--- src/rtl/latch_test_pkg.sv ---
// latch_test_pkg
// Shared definitions for the gated D latch exerciser: FSM state encoding,
// the vector count and the fixed D/G stimulus table, plus small lookup
// helpers so the FSM can read a vector's D or G bit by index.
package latch_test_pkg;

   localparam int VEC_COUNT = 8;

   // Explicit encodings keep the state values stable across tools.
   typedef enum logic [2:0] {
      ST_IDLE   = 3'd0,
      ST_SETUP  = 3'd1,
      ST_GATE   = 3'd2,
      ST_SETTLE = 3'd3,
      ST_CHECK  = 3'd4,
      ST_CLOSE  = 3'd5,
      ST_DONE   = 3'd6
   } state_t;

   // Bit i of each word belongs to vector i.
   // D per index 0..7: 1,0,0,1,1,1,0,1
   // G per index 0..7: 1,0,1,0,1,1,1,0
   localparam logic [VEC_COUNT-1:0] VEC_D = 8'b1011_1001;
   localparam logic [VEC_COUNT-1:0] VEC_G = 8'b0111_0101;

   function automatic logic vecD(input logic [2:0] idx);
      return VEC_D[idx];
   endfunction

   function automatic logic vecG(input logic [2:0] idx);
      return VEC_G[idx];
   endfunction

endpackage

--- src/rtl/latch_exerciser_sync_2ff.sv ---
// sync_2ff
// Two-flop synchronizer for a single asynchronous bit.
// Ports:
//   clk    - sampling clock
//   reset  - synchronous active-high reset, clears both stages to 0
//   i_d    - asynchronous input bit
//   o_q    - synchronized output, two clk edges behind i_d
module sync_2ff (
   input  logic clk,
   input  logic reset,
   input  logic i_d,
   output logic o_q
);

   logic r_meta;

   // First stage may go metastable; second stage gives it a full cycle to resolve.
   always_ff @(posedge clk) begin
      if (reset) begin
         r_meta <= 1'b0;
         o_q    <= 1'b0;
      end else begin
         r_meta <= i_d;
         o_q    <= r_meta;
      end
   end

endmodule

--- src/rtl/latch_exerciser.sv ---
// latch_exerciser
// Drives D and gate of an external gated D latch through a fixed 8-vector
// sequence, samples the latch's Q/Qn after a settle delay, compares them
// against a reference latch model and reports the result.
// Ports:
//   clk            - sole clock, rising edge
//   reset          - synchronous active-high reset
//   start          - run request, only looked at in IDLE or DONE
//   lat_q, lat_qn  - latch outputs, asynchronous to clk
//   lat_d, lat_g   - registered D and gate drives to the latch
//   busy           - high from the first SETUP through the last CLOSE
//   done           - high in DONE until the next start or reset
//   pass           - done with no failing vectors
//   fail_count     - number of failing vectors (0..8)
//   first_fail_idx - index of the first failing vector
// SETTLE_CYCLES (3..15) is the wait between a gate change and the check;
// the lower bound covers the two-flop synchronizer latency.
module latch_exerciser
   import latch_test_pkg::*;
#(
   parameter int SETTLE_CYCLES = 4
) (
   input  logic       clk,
   input  logic       reset,
   input  logic       start,
   input  logic       lat_q,
   input  logic       lat_qn,
   output logic       lat_d,
   output logic       lat_g,
   output logic       busy,
   output logic       done,
   output logic       pass,
   output logic [3:0] fail_count,
   output logic [2:0] first_fail_idx
);

   localparam logic [3:0] SETTLE_LAST = 4'(SETTLE_CYCLES - 1);
   localparam logic [2:0] IDX_LAST    = 3'(VEC_COUNT - 1);

   state_t     r_state;
   logic [2:0] r_idx;
   logic [3:0] r_settleCnt;
   logic       r_expQ;
   logic       w_qSync;
   logic       w_qnSync;
   logic       w_vecOk;

   sync_2ff u_syncQ (
      .clk   (clk),
      .reset (reset),
      .i_d   (lat_q),
      .o_q   (w_qSync)
   );

   sync_2ff u_syncQn (
      .clk   (clk),
      .reset (reset),
      .i_d   (lat_qn),
      .o_q   (w_qnSync)
   );

   // Both outputs must match the model; a latch whose Qn is not the
   // complement of Q is a failure even if Q itself is right.
   assign w_vecOk = (w_qSync == r_expQ) && (w_qnSync == ~r_expQ);

   assign pass = done && (fail_count == 4'd0);

   // Sequencer: D is only ever changed in SETUP, which is always entered
   // with the gate closed, so D is stable for the whole time the gate is
   // open. The reference model exp_q is updated at the same edge the gate
   // drive is applied, mirroring what an ideal latch would do.
   always_ff @(posedge clk) begin
      if (reset) begin
         r_state        <= ST_IDLE;
         r_idx          <= 3'd0;
         r_settleCnt    <= 4'd0;
         r_expQ         <= 1'b0;
         lat_d          <= 1'b0;
         lat_g          <= 1'b0;
         busy           <= 1'b0;
         done           <= 1'b0;
         fail_count     <= 4'd0;
         first_fail_idx <= 3'd0;
      end else begin
         case (r_state)
            ST_IDLE, ST_DONE: begin
               if (start) begin
                  fail_count     <= 4'd0;
                  first_fail_idx <= 3'd0;
                  r_idx          <= 3'd0;
                  busy           <= 1'b1;
                  done           <= 1'b0;
                  r_state        <= ST_SETUP;
               end
            end
            ST_SETUP: begin
               lat_d   <= vecD(r_idx);
               lat_g   <= 1'b0;
               r_state <= ST_GATE;
            end
            ST_GATE: begin
               lat_g <= vecG(r_idx);
               if (vecG(r_idx)) begin
                  r_expQ <= vecD(r_idx);
               end
               r_settleCnt <= 4'd0;
               r_state     <= ST_SETTLE;
            end
            ST_SETTLE: begin
               if (r_settleCnt == SETTLE_LAST) begin
                  r_state <= ST_CHECK;
               end else begin
                  r_settleCnt <= r_settleCnt + 4'd1;
               end
            end
            ST_CHECK: begin
               if (!w_vecOk) begin
                  fail_count <= fail_count + 4'd1;
                  if (fail_count == 4'd0) begin
                     first_fail_idx <= r_idx;
                  end
               end
               r_state <= ST_CLOSE;
            end
            ST_CLOSE: begin
               lat_g <= 1'b0;
               if (r_idx == IDX_LAST) begin
                  busy    <= 1'b0;
                  done    <= 1'b1;
                  r_state <= ST_DONE;
               end else begin
                  r_idx   <= r_idx + 3'd1;
                  r_state <= ST_SETUP;
               end
            end
            default: begin
               r_state <= ST_IDLE;
            end
         endcase
      end
   end

endmodule

--- config.mk ---
export PLATFORM = ihp-sg13g2
export DESIGN_NAME = latch_exerciser
export DESIGN_NICKNAME = d
export VERILOG_FILES = /design/src/rtl/latch_test_pkg.sv /design/src/rtl/latch_exerciser_sync_2ff.sv /design/src/rtl/latch_exerciser.sv
export SDC_FILE = /design/constraint.sdc
export NUM_CORES = 1
export LEC_CHECK = 0
export ABC_CLOCK_PERIOD_IN_PS = 1100
export BUFFER_PORTS_ARGS = -buffer_cell sg13g2_buf_2
export CAP_MARGIN = 0
export CORE_MARGIN = 22
export CORE_UTILIZATION = 50
export DETAILED_ROUTE_END_ITERATION = 16
export PLACE_DENSITY_LB_ADDON = 0.3
export SLEW_MARGIN = 10
export SYNTH_ARGS = -nofsm -noshare
export SYNTH_HDL_FRONTEND = slang
export SYNTH_HIERARCHICAL = 1
export SYNTH_SLANG_ARGS = --single-unit
--- constraint.sdc ---
create_clock -name clk -period 1.1 [get_ports clk]
set_input_delay 0.055 -clock clk [delete_from_list [all_inputs] [get_ports clk]]
set_output_delay 0.055 -clock clk [all_outputs]
set_load 0.01 [all_outputs]
--- ihp-sg13g2_excerpts/config.mk ---
# Excerpt of ihp-sg13g2/config.mk
# The design's config.mk overrides what is set with ?=.
export DONT_USE_CELLS += \
sg13g2_lgcp_1 \
sg13g2_sighold \
sg13g2_slgcp_1 \
sg13g2_dfrbp_2
export CORE_MARGIN ?= 17.5
export PLACE_DENSITY ?= 0.65
export MIN_ROUTING_LAYER    ?= Metal2
export MAX_ROUTING_LAYER    ?= Metal5
--- ihp-sg13g2_excerpts/tech.lef ---
# Excerpt of ihp-sg13g2/lef/sg13g2_tech.lef
LAYER Metal2
  TYPE ROUTING ;
  DIRECTION VERTICAL ;
  PITCH 0.48 ;
  WIDTH 0.20 ;
END Metal2
LAYER Metal3
  TYPE ROUTING ;
  DIRECTION HORIZONTAL ;
  PITCH 0.42 ;
  WIDTH 0.20 ;
END Metal3
LAYER Metal4
  TYPE ROUTING ;
  DIRECTION VERTICAL ;
  PITCH 0.48 ;
  WIDTH 0.20 ;
END Metal4
LAYER Metal5
  TYPE ROUTING ;
  DIRECTION HORIZONTAL ;
  PITCH 0.42 ;
  WIDTH 0.20 ;
END Metal5
# Excerpt of ihp-sg13g2/lef/sg13g2_stdcell.lef
SITE CoreSite
  CLASS CORE ;
  SIZE 0.48 BY 3.78 ;
END CoreSite
--- ihp-sg13g2_excerpts/setRC.tcl ---
# Excerpt of ihp-sg13g2/setRC.tcl
# Resistance in kohm and capacitance in pF, per um of wire. Final timing uses extracted values instead.
set_layer_rc -layer Metal2 -resistance 2.53519E-03 -capacitance 1.69121E-04
set_layer_rc -layer Metal3 -resistance 1.54329E-03 -capacitance 1.82832E-04
set_layer_rc -layer Metal4 -resistance 6.31424E-04 -capacitance 1.66454E-04
set_layer_rc -layer Metal5 -resistance 6.84051E-04 -capacitance 8.57431E-05
set_wire_rc -signal -resistance 2.07259E-03 -capacitance 1.73072E-04
set_wire_rc -clock -resistance 2.48603E-03 -capacitance 1.44812E-04
--- ihp-sg13g2_excerpts/cells.lib ---
/* An excerpt, not the whole library; the values are those that the flow read. It holds, for a
   selection of cell families, the type with the most instances after synthesis (run 1). It also
   covers part of the worst setup path after layout (run 1). Some of that path's arcs have their
   delay table, in full. Other cells, attributes and tables are omitted. */
/* ihp-sg13g2/lib/sg13g2_stdcell_typ_1p20V_25C.lib */
library (sg13g2_stdcell_typ_1p20V_25C) {
  delay_model : table_lookup;
  capacitive_load_unit (1,pf);
  leakage_power_unit : "1pW";
  time_unit : "1ns";
  voltage_unit : "1V";
  nom_temperature : 25;
  nom_voltage : 1.2;
  operating_conditions (sg13g2_stdcell_typ_1p20V_25C) {
    process : 1;
    temperature : 25;
    voltage : 1.2;
  }
  lu_table_template (TIMING_DELAY_7x7ds1) {
    variable_1 : input_net_transition;
    variable_2 : total_output_net_capacitance;
  }
  cell (sg13g2_buf_1) {
    area : 7.2576;
    pin (X) {
      direction : "output";
      function : "A";
      max_capacitance : 0.3;
      timing () {
        related_pin : "A";
        timing_sense : positive_unate;
        timing_type : combinational;
        cell_fall (TIMING_DELAY_7x7ds1) {
          index_1 ("0.0186, 0.0966, 0.174, 0.3294, 0.6408, 1.263, 2.5074");
          index_2 ("0.001, 0.0234, 0.039, 0.0648, 0.108, 0.18, 0.3");
          values ( \
            "0.0526983, 0.107891, 0.142774, 0.200168, 0.296146, 0.455843, 0.722237", \
            "0.0854813, 0.142136, 0.177085, 0.234525, 0.330515, 0.491617, 0.756459", \
            "0.105421, 0.163464, 0.198522, 0.256115, 0.352066, 0.511884, 0.778005", \
            "0.132725, 0.194589, 0.229552, 0.287209, 0.383192, 0.54323, 0.809102", \
            "0.16867, 0.237272, 0.27227, 0.32979, 0.425438, 0.585066, 0.851331", \
            "0.212305, 0.292907, 0.329177, 0.387075, 0.482603, 0.641712, 0.908017", \
            "0.262584, 0.362418, 0.402889, 0.463657, 0.559591, 0.719389, 0.985341" \
          );
        }
      }
    }
    pin (A) {
      direction : "input";
      capacitance : 0.00226339;
    }
  }
  cell (sg13g2_dfrbpq_1) {
    area : 48.9888;
    cell_leakage_power : 510.516;
    pin (Q) {
      direction : "output";
      function : "IQ";
      max_capacitance : 0.3;
      timing () {
        related_pin : "CLK";
        timing_sense : non_unate;
        timing_type : rising_edge;
        cell_rise (TIMING_DELAY_7x7ds1) {
          index_1 ("0.0186, 0.0966, 0.174, 0.3294, 0.6408, 1.263, 2.5074");
          index_2 ("0.001, 0.0234, 0.039, 0.0648, 0.108, 0.18, 0.3");
          values ( \
            "0.156312, 0.221556, 0.264872, 0.336742, 0.456284, 0.655461, 0.98727", \
            "0.193883, 0.259702, 0.303134, 0.374646, 0.494267, 0.693571, 1.02603", \
            "0.219552, 0.28525, 0.328671, 0.400172, 0.519756, 0.718981, 1.05283", \
            "0.258003, 0.323679, 0.367198, 0.438686, 0.558207, 0.75734, 1.0894", \
            "0.313349, 0.378983, 0.422406, 0.494019, 0.613563, 0.812697, 1.14462", \
            "0.389671, 0.455303, 0.498808, 0.570266, 0.689911, 0.889149, 1.22102", \
            "0.492522, 0.55849, 0.601935, 0.673454, 0.793027, 0.992345, 1.32417" \
          );
        }
      }
    }
    pin (CLK) {
      direction : "input";
      capacitance : 0.00276968;
    }
    pin (D) {
      direction : "input";
      capacitance : 0.00141962;
    }
    pin (RESET_B) {
      direction : "input";
      capacitance : 0.00508666;
    }
    ff (IQ,IQN) {
      clear : "RESET_B'";
      clocked_on : "CLK";
      next_state : "D";
    }
  }
  cell (sg13g2_nand2_1) {
    area : 7.2576;
    cell_leakage_power : 81.2456;
    pin (Y) {
      direction : "output";
      function : "!(A*B)";
      max_capacitance : 0.3;
    }
    pin (A) {
      direction : "input";
      capacitance : 0.00288593;
    }
    pin (B) {
      direction : "input";
      capacitance : 0.00297812;
    }
  }
  cell (sg13g2_nor2_1) {
    area : 7.2576;
    cell_leakage_power : 82.9235;
    pin (Y) {
      direction : "output";
      function : "!(A+B)";
      max_capacitance : 0.3;
    }
    pin (A) {
      direction : "input";
      capacitance : 0.00304068;
    }
    pin (B) {
      direction : "input";
      capacitance : 0.00291906;
    }
  }
  cell (sg13g2_o21ai_1) {
    area : 9.072;
    cell_leakage_power : 126.64;
    pin (Y) {
      direction : "output";
      function : "!((A1+A2)*B1)";
      max_capacitance : 0.3;
      timing () {
        related_pin : "A1";
        timing_sense : negative_unate;
        timing_type : combinational;
        cell_fall (TIMING_DELAY_7x7ds1) {
          index_1 ("0.0186, 0.0966, 0.174, 0.3294, 0.6408, 1.263, 2.5074");
          index_2 ("0.001, 0.0234, 0.039, 0.0648, 0.108, 0.18, 0.3");
          values ( \
            "0.0463427, 0.141384, 0.206096, 0.312835, 0.491527, 0.788969, 1.28459", \
            "0.0732122, 0.176555, 0.241735, 0.348663, 0.527427, 0.824863, 1.32033", \
            "0.089886, 0.206298, 0.274053, 0.382101, 0.560917, 0.858647, 1.35448", \
            "0.11147, 0.254549, 0.329951, 0.444608, 0.626838, 0.925009, 1.42063", \
            "0.137592, 0.328458, 0.419869, 0.550991, 0.749079, 1.05726, 1.55546", \
            "0.166737, 0.433131, 0.552685, 0.716619, 0.949946, 1.29328, 1.81636", \
            "0.199399, 0.565233, 0.732938, 0.954609, 1.25187, 1.66783, 2.264" \
          );
        }
      }
    }
    pin (A1) {
      direction : "input";
      capacitance : 0.00337155;
    }
    pin (A2) {
      direction : "input";
      capacitance : 0.0033406;
    }
    pin (B1) {
      direction : "input";
      capacitance : 0.00320963;
    }
  }
}
# The excerpt's cells in the synthesized netlist (run 1)

Instances and area:

| library cell     | count | total area (um^2) |
|---|---|---|
| dfrbpq_1         | 28    | 1,371.7 |
| o21ai_1          | 22    | 199.6 |
| nor2_1           | 19    | 137.9 |
| nand2_1          | 15    | 108.9 |
| buf_1            | 4     | 29.0 |
| other types (27) | 85    | 914.3 |
| total            | 173   | 2,761.3 |

# Cell delays on the worst setup path of the routed design (run 1)

Loads are pin plus wire capacitance. Wire resistance can move a delay away from a plain table lookup.

Path kind: reg2reg
Clock arrival at the launching flip-flop: 0.1956 ns

Arc by arc:

| library cell | timing arc | edges        | wire delay to the input (ns) | slew at the input (ns) | output load (pF) | cell delay (ns) |
|---|---|---|---|---|---|---|
| dfrbpq_1     | CLK to Q   | rise to rise | 0.0000                       | 0.0476                 | 0.0214           | 0.2296 |
| nor2b_1      | A to Y     | rise to fall | 0.0005                       | 0.0940                 | 0.0077           | 0.0652 |
| a221oi_1     | B1 to Y    | fall to rise | 0.0001                       | 0.0438                 | 0.0048           | 0.1385 |
| o21ai_1      | A2 to Y    | rise to fall | 0.0000                       | 0.1277                 | 0.0027           | 0.0764 |
| buf_1        | A to X     | fall to fall | 0.0000                       | 0.0400                 | 0.0323           | 0.1370 |
| nor2_1       | B to Y     | fall to rise | 0.0003                       | 0.1055                 | 0.0157           | 0.1562 |
| o21ai_1      | A1 to Y    | rise to fall | 0.0002                       | 0.1522                 | 0.0047           | 0.1038 |

Arrival: 1.1033 ns
Data required time: 1.1731 ns
Setup slack: 0.0697 ns

==> summary.txt, run 1 <==
Status
  • Status: complete, no violations

STA
  • Setup Viol. Count Final: 0
  • Max-fanout violation count: 0
  • Rel. slew slack: 0.899
  • Final setup margin: 0.0697 ns
  • Final Skew: 0.00242 ns
  • Final hold violations: 0
  • RSZ-0062 raised after global routing: no
  • Final worst path period need: 1.03 ns
  • Fin crit share: 0.937
  • Highest clock rate: 0.971 GHz
  • Final Max Slew Viols: 0
  • Worst slew pin tran: 0.253 ns
  • Setup_tns: 0 ns

Routing
  • Post-route ant nets: 0
  • Vias/cell: 5.55
  • Detailed Route WL: 4440 um
  • Wire per inst: 19.4 um
  • Metal4 WL: 29 um
  • DRT Metal2 WL: 2460 um
  • Top routing layer in use: Metal4
  • DR vias: 1270
  • First drt pass iteration count: 4
  • Initial DRC count: 59
  • DRC: 0
  • Metal3 WL post-DR: 1950 um

Logic synthesis
  • Seq cells post-synth: 28
  • Post-synth top area share: 0.497
  • Synth cell types: 32
  • Yosys Warn Count: 5
  • Syn Area/Cell: 16.0 um2
  • Synthesized area: 2760 um2
  • Synth area leaders: dfrbpq_1, o21ai_1, nor2_1
  • Area leader, netlist: dfrbpq_1
  • Sequential cell area fraction in the yosys report: 0.497
  • Post-Syn Instances: 173

Clock tree
  • CTS Root Buffer Type: buf_4
  • TritonCTS clock tree: built
  • Max H-tree Level: 2
  • Clock-pin slew on the worst setup and hold paths: 0.05 ns
  • Worst skew pair latency: 0.20 ns
  • CTS Buf Count: 5
  • Clock buffer depth: 2
  • Total clock sinks: 28

Power and ir drop
  • Switching Power: 0.315 mW
  • Clock power share: 0.190
  • Power Density: 611 nW/um2
  • P_leak: 144 nW
  • Comb power frac: 0.084
  • Internal Dissipation: 1.64 mW
  • Sw Share: 0.161
  • Sequential power share: 0.726
  • Max VDD drop: 5820 uV
  • Design Power: 1.95 mW

Critical path
  • Crit-path max FO: 8
  • Worst EP arrival: 1.10 ns
  • Crit path required time: 1.17 ns
  • CP Launch Type: flop
  • CP startpoint: r_expQ
  • Setup Crit Path Kind: flop to flop
  • R2r startpoint: r_expQ
  • Element type at the critical path end: flop
  • R2r setup slk: 0.07 ns

Layout
  • Syn-to-layout area delta: 15.8%
  • Diode count: 0
  • Most frequent cells in the layout: tiehi, dfrbpq_1, o21ai_1
  • Share of layout cells above drive strength 1: 0.144
  • Fin cells: 229
  • Commonest non-fill, non-tap cell in the layout: tiehi
  • Total Nets Final: 236

GRT
  • Largest net degree at the start of global routing: 9
  • First-pass GRT wire length: 7330 um
  • Grt ovf: 0
  • Vias in the first global route: 1257
  • Tot GR Track Use: 0.0463
  • Initial antenna violation count: 0

Placement
  • DP Worst Slack: 0.00107 ns
  • Placed Cells: 219
  • Detailed Place HPWL: 3500 um
  • Gpl congestion: 0.498
  • IO buf count: 16

Hold path
  • HP Class: input port to flop
  • Hold path startpoint: reset

Floorplan
  • CORE AREA: 5310 um2
  • Die width: 118 um
  • Initial Util: 0.520
  • Total I/O pin count: 17
  • # Taps: 0
  • Die area: 14000 um2
  • Row cnt: 19
  • Die height: 118 um

Run
  • Max Cap Viol: 0
-- state kept, by name, indices dropped and copies added (netlist names), named ones only --
signal / cells
u_syncQ/r_meta: 1
first_fail_idx: 3
u_syncQn/r_meta: 1
busy: 1
u_syncQ/o_q: 1
lat_g: 1
u_syncQn/o_q: 1
r_expQ: 1
r_idx: 3
r_state: 3
lat_d: 1
r_settleCnt: 4
done: 1
fail_count: 4
-- synth_stat cells --
| cell | count |
|---|---|
| or3_1 | 2 |
| and3_1 | 1 |
| inv_1 | 8 |
| a22oi_1 | 5 |
| inv_2 | 1 |
| mux2_1 | 2 |
| nand2b_1 | 4 |
| buf_8 | 1 |
| a21oi_1 | 12 |
| or4_1 | 1 |
| nor4_2 | 1 |
| xnor2_1 | 1 |
| tiehi | 3 |
| nor2b_1 | 13 |
| buf_16 | 1 |
| nand4_1 | 2 |
| o21ai_1 | 22 |
| or2_1 | 1 |
| nor3_2 | 1 |
| buf_4 | 2 |
| nand3b_1 | 1 |
| a221oi_1 | 4 |
| buf_1 | 4 |
| dfrbpq_1 | 28 |
| a21o_1 | 3 |
| nand2_1 | 15 |
| nor2_1 | 19 |
| nand2b_2 | 1 |
| nor3_1 | 7 |
| and2_1 | 1 |
| nand3_1 | 5 |
| nor2b_2 | 1 |
-- worst max-delay path, stage by stage, from the launching register on --
cell and delay, ns:
dfrbpq_1 0.23, nor2b_1 0.07, a221oi_1 0.14, o21ai_1 0.08, buf_1 0.14, nor2_1 0.16, o21ai_1 0.10
-- through the flow --
stage | utilization | instance area [um2] | hold slack (ns)
6_report | 0.602 | 3200 | 0.0380
5_1_grt | 0.602 | 3200 | 0.0347
4_1_cts | 0.593 | 3150 | 0.0000349
3_5_place_dp | 0.576 | 3060 | 0.211
3_3_place_gp | 0.576 | 3060 | 0.209
2_1_floorplan | - | 2940 | 0.108
-- metal layers --
layer   global-route usage  vias up
Metal1                   -      699
Metal2               0.115      559
Metal3              0.0749       12
Metal4                   0        0
Metal5                   0        -
-- power by group through the flow --
stage / logic (mW) / clock network, mW / registers (mW)
after floorplan: 0.118 / 0 / 1.43
after global placement: 0.150 / 0 / 1.43
after detailed placement: 0.154 / 0 / 1.43
after CTS: 0.157 / 0.386 / 1.42
after global routing: 0.184 / 0.421 / 1.42
final: 0.164 / 0.372 / 1.42
-- logic make-up after synthesis --
logic type	after synthesis	synth area share
compound gates	46	0.166
xor+xnor	1	0.00526
buf+inv	17	0.0644
flops	28	0.497
mux	2	0.0131
other cells	3	0.00788
simple gates	76	0.246
-- final cells by class --
| class | count | area [um2] |
|---|---|---|
| clock buffers | 5 | 72.6 |
| fillers | 295 | 2110 |
| inverters | 9 | 50.8 |
| multi-input cells | 125 | 1190 |
| flip-flops and latches | 28 | 1380 |
| tie cells | 28 | 203 |
| repair buffers | 34 | 301 |
-- final timing paths --
| check | cells past startpoint | to |
|---|---|---|
| setup reg to reg | 6 | first_fail_idx[2] |
| hold reg to reg | 1 | u_syncQ/o_q |
| setup / recovery | 6 | first_fail_idx[2] |
| hold / removal | 2 | busy |
-- timing repair --
action                                  in CTS  in global routing
pin swaps                                    1                  0
resized for setup                            0                  4
setup buffers                                2                  1
endpoints found under the setup margin       2                 10
hold buffers                                 0                  2
hold endpoints to repair                     0                  2
Note: power is estimated with default switching activity, not from simulation.
==> run 2: changes to the inputs <==
Settings changed: ABC_CLOCK_PERIOD_IN_PS 1100 to 1000.
Clock period 1.1 ns to 1 ns, I/O delays scaled along.
==> run 2 against run 1 <==
Non-clock buffer count is 13 higher; clock power is 11% higher; clock skew is 0.0017 ns higher; sequential power is 9.9% higher; register-to-register slack worse by 0.06 ns; total power is 11% higher; critical endpoint is now fail_count[2]; final area is 4.6% higher; critical path depth stayed put; combinational power is 24% higher.
==> summary.txt, run 2 (synthesis results as in run 1) <==
Status
  • Status: complete, no violations

Routing
  • Vias/cell: 5.91
  • Wire per inst: 20.3 um
  • Initial DRC count: 110
  • Post-route ant nets: 0
  • First drt pass iteration count: 4
  • DR vias: 1431
  • Detailed Route WL: 4910 um
  • DRC: 0

Critical path
  • Worst EP arrival: 1.06 ns
  • Largest stage delay on the critical path: 0.19 ns
  • CP max-delay cell: dfrbpq_1
  • CP Buf/Inv Count: 1
  • Crit path required time: 1.07 ns
  • Element type at the critical path end: flop
  • Kind of cell adding the most delay to the critical path: compound AO/OA/AOI/OAI gates
  • Cell chain of the critical path: nor2b_2 -> a221oi_1 -> o21ai_1 -> buf_2 -> or3_1 -> a21oi_2
  • Setup Crit Path Kind: flop to flop
  • CP Launch Type: flop
  • Crit-path max FO: 8

Run
  • Max Cap Viol: 0

Placement
  • Detailed Place HPWL: 3790 um
  • DP Worst Slack: -0.0176 ns
  • IO buf count: 16
  • Gpl congestion: 0.498
  • Placed Instance Area: 3160 um2
  • Placed Cells: 231

Layout
  • Diode count: 0
  • Final core utilization: 0.630
  • Total Nets Final: 249
  • Area of the multi-input gates: 1220 um2
  • Fin cells: 242
  • Most frequent cells in the layout: tiehi, dfrbpq_1, buf_1
  • Biggest regs: fail_count x4, r_settleCnt x4
  • FILL cells: 275
  • Syn-to-layout area delta: 21.1%
  • Fin area: 3340 um2
  • Register area: 1380 um2
  • Commonest non-fill, non-tap cell in the layout: tiehi
  • Share of layout cells above drive strength 1: 0.182

STA
  • Final worst path period need: 0.986 ns
  • Hold slack: 0.0207 ns
  • Final Skew: 0.00410 ns
  • Highest clock rate: 1.01 GHz
  • Final setup margin: 0.0142 ns
  • Final hold violations: 0
  • RSZ-0062 raised after global routing: yes
  • Fin crit share: 0.986
  • Final Max Slew Viols: 0
  • Worst slew pin tran: 0.214 ns
  • Setup Viol. Count Final: 0
  • Max-fanout violation count: 0
  • Setup_tns: 0 ns
  • Rel. slew slack: 0.914

Clock tree
  • CTS Root Buffer Type: buf_4
  • Max H-tree Level: 2
  • Worst skew pair latency: 0.20 ns
  • Clock buffer depth: 2
  • Clock-pin slew on the worst setup and hold paths: 0.05 ns
  • Total clock sinks: 28
  • TritonCTS clock tree: built
  • CTS Buf Count: 5

Floorplan
  • Total I/O pin count: 17
  • # Taps: 0
  • Initial Util: 0.520
  • Die height: 118 um
  • Die area: 14000 um2
  • CORE AREA: 5310 um2
  • Row cnt: 19
  • Die width: 118 um

Power and ir drop
  • P_leak: 139 nW
  • Max VDD drop: 3440 uV
  • Power Density: 651 nW/um2
  • Design Power: 2.18 mW

GRT
  • Global routing usage on Metal2: 0.134
  • Grt ovf: 0
  • Initial antenna violation count: 0
  • Largest net degree at the start of global routing: 9
  • Global routing's busiest layer: Metal2
  • Metal4 track demand over resource: 0
  • Tot GR Track Use: 0.0513
  • Vias in the first global route: 1366
  • Grt Metal3 use: 0.0779
  • First-pass GRT wire length: 8060 um

Hold path
  • HP Class: input port to flop
## run 2: changes by cell type in the layout (fill, tap and decap cells not counted), moves of 2 or more
cell	previous run	this run
a21oi_2	0	3
buf_1	12	23
dfrbpq_1	26	24
a21oi_1	12	9
nor2b_1	12	10
nor2b_2	2	4
dfrbpq_2	2	4
## run 2: path summary, 6_finish.rpt
path | from | endpoint | slack, ns | depth (start not counted)
setup / recovery | u_syncQ/o_q | fail_count[2] | 0.01 | 6
hold / removal | reset | u_syncQ/r_meta | 0.02 | 2
setup reg to reg | u_syncQ/o_q | fail_count[2] | 0.01 | 6
hold reg to reg | u_syncQ/r_meta | u_syncQ/o_q | 0.26 | 1
## run 2: area by class of cell
class / count / share of cell area
multi-input combinational: 125 / 0.366
sequential: 28 / 0.412
clock buffer: 5 / 0.0217
inverter: 9 / 0.0152
timing repair buffer: 47 / 0.124
tie: 28 / 0.0608
## run 2: where the power goes
group	switching, mW	internal [mW]
logic	0.115	0.0893
clock network	0.228	0.185
registers	0.0197	1.54
## run 2: routing by layer
layer	up-vias	wire (um)
Metal1	730	-
Metal2	640	2580
Metal3	61	2070
Metal4	0	253
Metal5	-	0
## run 2: what timing repair did
action / CTS / global route
gates resized for setup: 3 / 10
hold buffers: 2 / 0
endpoints found under the setup margin: 7 / 14
setup buffers: 1 / 3
hold endpoints to repair: 2 / 0
pin swaps: 1 / 7
## run 2: worst reg2reg max path, stage delays in order (launching register included)
cell and delay [ns]:
dfrbpq_1 0.19, nor2b_2 0.09, a221oi_1 0.15, o21ai_1 0.08, buf_2 0.12, or3_1 0.17
a21oi_2 0.07
